$ cat config.mk
export PLATFORM = ihp-sg13g2
export DESIGN_NAME = clock_period_meter
export DESIGN_NICKNAME = d
export VERILOG_FILES = /design/src/rtl/clock_period_meter.sv
export SDC_FILE = /design/constraint.sdc
export NUM_CORES = 1
export LEC_CHECK = 0
export BUFFER_PORTS_ARGS = -buffer_cell sg13g2_buf_2
export CORE_MARGIN = 20
export CORE_UTILIZATION = 50
export CTS_CLUSTER_DIAMETER = 150
export DETAILED_ROUTE_END_ITERATION = 10
export PLACE_DENSITY = 0.71
export SYNTH_ARGS = -nofsm -noshare
export SYNTH_HDL_FRONTEND = slang
export SYNTH_SLANG_ARGS = --single-unit
$ cat constraint.sdc
create_clock -name clk_in -period 2.1 [get_ports clk_in]
set_input_delay 0.42 -clock clk_in [delete_from_list [all_inputs] [get_ports clk_in]]
set_output_delay 0.42 -clock clk_in [all_outputs]
set_load 0.03 [all_outputs]
$ cat src/rtl/clock_period_meter.sv
// clock_period_meter: measures period and high time of a slow input in clk_in cycles.
// Build option: define CLK_METER_SYNC_EN to add a two-flop synchroniser ahead of the edge detector.
module clock_period_meter #(
  parameter int WIDTH = 16
) (
  input  logic             clk_in,
  input  logic             reset,
  input  logic             sleep,
  input  logic             sig_in,
  output logic [WIDTH-1:0] period,
  output logic [WIDTH-1:0] high_time,
  output logic             meas_valid,
  output logic             locked,
  output logic             stalled
);

  localparam logic [WIDTH-1:0] MAX_COUNT = '1;

  typedef enum logic {IDLE, MEASURE} state_t;

  state_t           r_state, w_state_next;
  logic             r_sig_s, r_sig_d, r_sleep_d, r_have_prev;
  logic [WIDTH-1:0] r_cnt, r_hcnt, r_period, r_high_time;
  logic             r_meas_valid, r_locked, r_stalled;
  logic             w_sample, w_rise, w_fall, w_active, w_wake, w_measure, w_stall;

`ifdef CLK_METER_SYNC_EN
  logic r_sync1, r_sync2;

  always_ff @(posedge clk_in) begin
    if (reset) begin
      r_sync1 <= 1'b0;
      r_sync2 <= 1'b0;
    end else if (!sleep) begin
      r_sync1 <= sig_in;
      r_sync2 <= r_sync1;
    end
  end

  assign w_sample = r_sync2;
`else
  assign w_sample = sig_in;
`endif

  assign w_rise   = r_sig_s & ~r_sig_d;
  assign w_fall   = ~r_sig_s & r_sig_d;
  assign w_active = ~sleep;
  assign w_wake   = w_active & r_sleep_d;
  // A wake cycle never produces a strobe or a stall: the first period after sleep is discarded.
  assign w_measure = w_active & ~w_wake & (r_state == MEASURE) & w_rise;
  assign w_stall   = w_active & ~w_wake & (r_state == MEASURE) & ~w_rise & (r_cnt == MAX_COUNT);

  // NOTE: sequential state uses non-blocking assignments so every flop samples pre-edge values.
  always_ff @(posedge clk_in) begin
    if (reset) begin
      r_sig_s   <= 1'b0;
      r_sig_d   <= 1'b0;
      r_sleep_d <= 1'b0;
      r_cnt     <= '0;
      r_hcnt    <= '0;
      r_state   <= IDLE;
    end else begin
      r_sleep_d <= sleep;
      r_state   <= w_state_next;
      if (w_active) begin
        r_sig_s <= w_sample;
        r_sig_d <= r_sig_s;
        if (w_rise)                  r_cnt <= {{(WIDTH-1){1'b0}}, 1'b1};
        else if (r_cnt != MAX_COUNT) r_cnt <= r_cnt + 1'b1;
        if (w_rise)                                r_hcnt <= {{(WIDTH-1){1'b0}}, 1'b1};
        else if (r_sig_s && r_hcnt != MAX_COUNT)   r_hcnt <= r_hcnt + 1'b1;
      end
    end
  end

  // NOTE: the default is assigned first so no path leaves w_state_next unassigned (no latch).
  always_comb begin
    w_state_next = r_state;
    if (w_active) begin
      if (w_wake) begin
        w_state_next = w_rise ? MEASURE : IDLE;
      end else begin
        unique case (r_state)
          IDLE:    if (w_rise)  w_state_next = MEASURE;
          MEASURE: if (w_stall) w_state_next = IDLE;
          default: w_state_next = IDLE;
        endcase
      end
    end
  end

  always_ff @(posedge clk_in) begin
    if (reset) begin
      r_period     <= '0;
      r_high_time  <= '0;
      r_meas_valid <= 1'b0;
      r_locked     <= 1'b0;
      r_stalled    <= 1'b0;
      r_have_prev  <= 1'b0;
    end else begin
      r_meas_valid <= w_measure;
      if (w_measure) begin
        r_period    <= r_cnt;
        r_stalled   <= 1'b0;
        r_locked    <= (r_cnt == r_period) && r_have_prev;
        r_have_prev <= 1'b1;
      end else if (w_stall) begin
        r_stalled   <= 1'b1;
        r_locked    <= 1'b0;
        r_have_prev <= 1'b0;
      end else if (w_wake) begin
        r_locked    <= 1'b0;
        r_have_prev <= 1'b0;
      end
      // hcnt is zero only before the first rise after reset.
      if (w_active && w_fall && r_hcnt != '0) r_high_time <= r_hcnt;
    end
  end

  assign period     = r_period;
  assign high_time  = r_high_time;
  assign meas_valid = r_meas_valid;
  assign locked     = r_locked;
  assign stalled    = r_stalled;

endmodule

**Yosys cells after proc, flatten, opt, wreduce, memory -nomap -nowiden**

Index checks and enable logic that the tools add are counted.
Widths: inputs -> output; s select.

- Equal/unequal tests: 4
- Bitwise gates (word level): 14
- Add/sub/neg operators: 2
- Muxes and demuxes: 12
- Reductions and logical operators: 11

Operators with widths:

| kind | number |
|---|---|
| $mux 16 | 4 |
| $add 16x1->16 const B | 2 |
| $ne 16x16->1 const B | 2 |
| $eq 16x16->1 | 1 |
| $eq 16x16->1 const B | 1 |
| $reduce_bool 16->1 | 1 |
| $and 1x1->1 | 8 |
| $mux 1 | 7 |
| $not 1->1 | 6 |
| $logic_and 1x1->1 | 4 |
| $reduce_and 2->1 | 2 |
| $reduce_bool 2->1 | 2 |
| $reduce_bool 3->1 | 1 |
| $pmux 1 s2 | 1 |
| $reduce_or 2->1 | 1 |

- Output and inout bits: 35
- Register bits: 72
- Logic and storage cells: 55

**Longest topological paths before layout**

- Depth after elaboration: 10
- Gate-level depth with buffers: 8

**Least setup slack after synthesis**

Ideal clock, no wire load.

- Path kind: input-to-reg
- Start point: input port sleep
- End point: register r_high_time[10] (netlist: high_time[10])
- Required time: 1.983 ns
- Stages: 6
- Slack: 0.715 ns
- Setup time: 0.117 ns
- Data arrival time: 1.268 ns
- Cells stage by stage: buf_2 > nor3_1 > nand2_2 > buf_8 > mux2_1 > and2_1

- Word-level cells in the longest chain between the ends: 3

Ends and longest elaborated chain:

| item | line | source |
|---|---|---|
| from (decl) | 8 | `input logic sleep,` |
| $not 1->1 (no source line) | n/a |  |
| $logic_and 1x1->1 (2 in series) | 116 | `if (w_active && w_fall && r_hcnt != '0) r_high_time <= r_hcnt;` |
| to (signal assigned) | 116 |  |
| to (decl) | 23 | `logic [WIDTH-1:0] r_cnt, r_hcnt, r_period, r_high_time;` |

No other way between the ends.
A chain may end at the register's enable or synchronous reset.

**Worst setup path in the final report**

- Start point: register r_hcnt[2]
- End point: register r_hcnt[12]

- Word-level cells in the longest chain between the ends: 4

Ends and longest elaborated chain:

| item | line | source |
|---|---|---|
| from (decl) | 23 |  |
| from (signal assigned) | 70 | `if (w_rise) r_hcnt <= {{(WIDTH-1){1'b0}}, 1'b1};` |
| from (signal assigned) | 71 | `else if (r_sig_s && r_hcnt != MAX_COUNT) r_hcnt <= r_hcnt + 1'b1;` |
| branches (longest 4 deep; another with $add 16x1->16) | n/a |  |

Parallel ways; which one is timed is not known. The select of a mux whose other input is x is not followed.

==> results.toml <==
[cells_and_area]
num_antenna_cells = 0
final_cells = 562
layout.nets = 560
regArea_um2 = 3530
nFillCells = 705
area_growth_pct = 17.6
final_util_pct = 61.6
postLayoutCellArea_um2 = 8250
multi_input_area_um2 = 3140
layout-drive-gt1-share_pct = 12.8

[sta]
slew_headroom_pct = 84.6
tns_ns = 0
rsz0062_at_grt = "no"
final.min_clock_period_ns = 1.64
finalHoldViolCount = 0
min_period_over_period_pct = 78.0
drv_fanout = 1
setup_violations = 0
max_freq_mhz = 610
worstMarginPinSlew_ns = 0.385
finClkSkew_ns = 0.00390
drv_slew = 0

[critical_path]
critPathBufInv = 1
crit_fanout = 8
end_kind = "register"
cpPeakStageDelay_ns = 0.35
required_ns = 2.31
cpMostUsedCell = "nand4_1"
crit_chain = "nand4_1 > nor4_2 > a221oi_1 > buf_1 > nand4_1 > a21oi_1"
critPathLaunchType = "register"
crit_slowest_cell = "nor4_2"
worstPathArrival_ns = 1.85
worstSetupPathType = "register to register"
crit_family = "simple AND/OR/NAND/NOR gates"

[synth]
synth_top_area_cell = "dfrbpq_1"
ys_types = 39
ys_dominant_reg_cell = "dfrbpq_1"
avgSynthCellArea_um2 = 16.6
syn_area_um2 = 7010
synthTopCellsByArea = "dfrbpq_1, a21oi_1, nand2_1, o21ai_1, nor2_1"
synth_seq_cells = 72
yosysTopAreaCellShare_pct = 50.3
ys_seq_area_share_pct = 50.3
netlist_instances = 423
yosysWarnings = 1

[clock_tree]
cts.sinks = 72
ctsHtreeMaxLevel = 4
cts_setup_buffers = 0
numCtsBuffers = 17
clock_path_buffers = 2
cts.clk_slew.worst_paths_ns = 0.03
hold_buffers = 0
clk_latency_ns = 0.33
cts_tree = "built"
cts_root_buf = "buf_4"
ctsResizeCount = 0

[die]
nWellTaps = 0
start_util_pct = 52.4
dieArea_um2 = 25100
die_y_um = 158
die_x_um = 158
boundaryPins = 39
core.rowCount = 30
core_um2 = 13400

[place]
place_hpwl_mm = 9.49
postPlaceCellArea_um2 = 7810
dp.cells = 537
port-buffer-count = 38
gp_congestion = 0.488

[route]
viasPerCell = 5.83
wl_metal3_mm = 5.74
routedWlPerCell_um = 22.2
drc = 0
drt-metal2-wl_mm = 6.37
route.vias.total = 3276
drt_iter0_markers = 216
wl_metal4_um = 359
antenna_left = 0
drtPass1Iterations = 4
wirelength_mm = 12.5

[global_routing]
grt_pass1_wl_mm = 20.6
grt_antenna_before_repair = 0
first_global_vias = 3317
grt.overflow.total = 0
track_usage_pct = 7.02
grt_max_degree = 17

[run_status]
violations = "max-fanout violations"
status = "finished, violations left"

[power]
p_total_mw = 2.90
p_per_area_nw_per_um2 = 352
power_leakage_nw = 359
ir_drop_mv = 3.24

[run]
maxCapViolCount = 0

[min_path]
min-delay-path-class = "primary input to register"
[kinds of logic (layout without fill, tap and decap cells)]
logic type | Yosys count | in the layout | synth area share [%]
AOI/OAI and AO/OA | 96 | 96 | 13.0
xor gates and xnor gates | 16 | 16 | 3.31
buffers and inverters | 36 | 104 | 4.76
DFF | 72 | 72 | 50.3
muxes | 14 | 14 | 3.78
other | 1 | 72 | 0.104
and+or+nand+nor | 188 | 188 | 24.7
[cells in the mapped netlist (all sizes together), types with 4 or more instances]
cell type and n:
nor2 28, a21o 4, o21ai 28, dfrbpq 72, and2 17, nand2 59, xnor2 13, a21oi 58
nor2b 4, nand2b 5, mux2 14, nand3 20, buf 22, inv 14, nand4 15, nor4 11
nor3 10, nand3b 6, and4 6
[metal layers]
layer	up-vias	GRT usage (%)	share of wire [%]
Metal1	1746	-	-
Metal2	1469	17.6	51
Metal3	61	11.2	46
Metal4	0	0	2.9
Metal5	-	0	0
[placed cells by master, fill, tap and decap left out, drive strengths merged, types with 5 or more instances in the layout]
cell type / count
a21oi: 58
and2: 17
and4: 6
buf: 82
dfrbpq: 72
inv: 22
mux2: 14
nand2: 59
nand2b: 5
nand3: 20
nand3b: 6
nand4: 15
nor2: 28
nor3: 10
nor4: 11
o21ai: 28
tiehi: 72
xnor2: 13
[worst paths after layout]
kind | startpoint | endpoint | slack (ns) | cells past startpoint
setup / recovery | r_hcnt[2] | r_hcnt[12] | 0.46 | 6
hold / removal | reset | r_cnt[9] | 0.27 | 2
setup reg to reg | r_hcnt[2] | r_hcnt[12] | 0.46 | 6
hold reg to reg | high_time[12] | high_time[12] | 0.30 | 2
[per-stage QoR]
| step | setup WS (ns) | hold WS (ns) |
|---|---|---|
| floorplan | 0.715 | 0.272 |
| global placement | 0.548 | 0.284 |
| detailed placement | 0.465 | 0.286 |
| CTS | 0.511 | 0.254 |
| global route | 0.338 | 0.260 |
| finish | 0.461 | 0.269 |
[area by class of cell]
| class | count | share of cell area, % |
|---|---|---|
| Timing Repair Buffer | 65 | 6.58 |
| Tie cell | 72 | 6.34 |
| Clock inverter | 8 | 0.528 |
| Clock buffer | 17 | 4.75 |
| Multi-Input combinational cell | 314 | 38.1 |
| Inverter | 14 | 0.924 |
| Sequential cell | 72 | 42.8 |
[where the power goes]
part	total (mW)	internal (mW)	switching (mW)
Clock	0.956	0.585	0.371
Sequential	1.87	1.86	0.00569
Combinational	0.0798	0.0187	0.0610
[registers in the layout (all words and copies together), names as in the netlist]
signal and cells:
r_sleep_d 1, r_cnt 16, locked 1, stalled 1, r_hcnt 16, r_sig_d 1
r_state 1, meas_valid 1, high_time 16, period 16, r_have_prev 1, r_sig_s 1
Note: power is estimated with default switching activity, not from simulation.
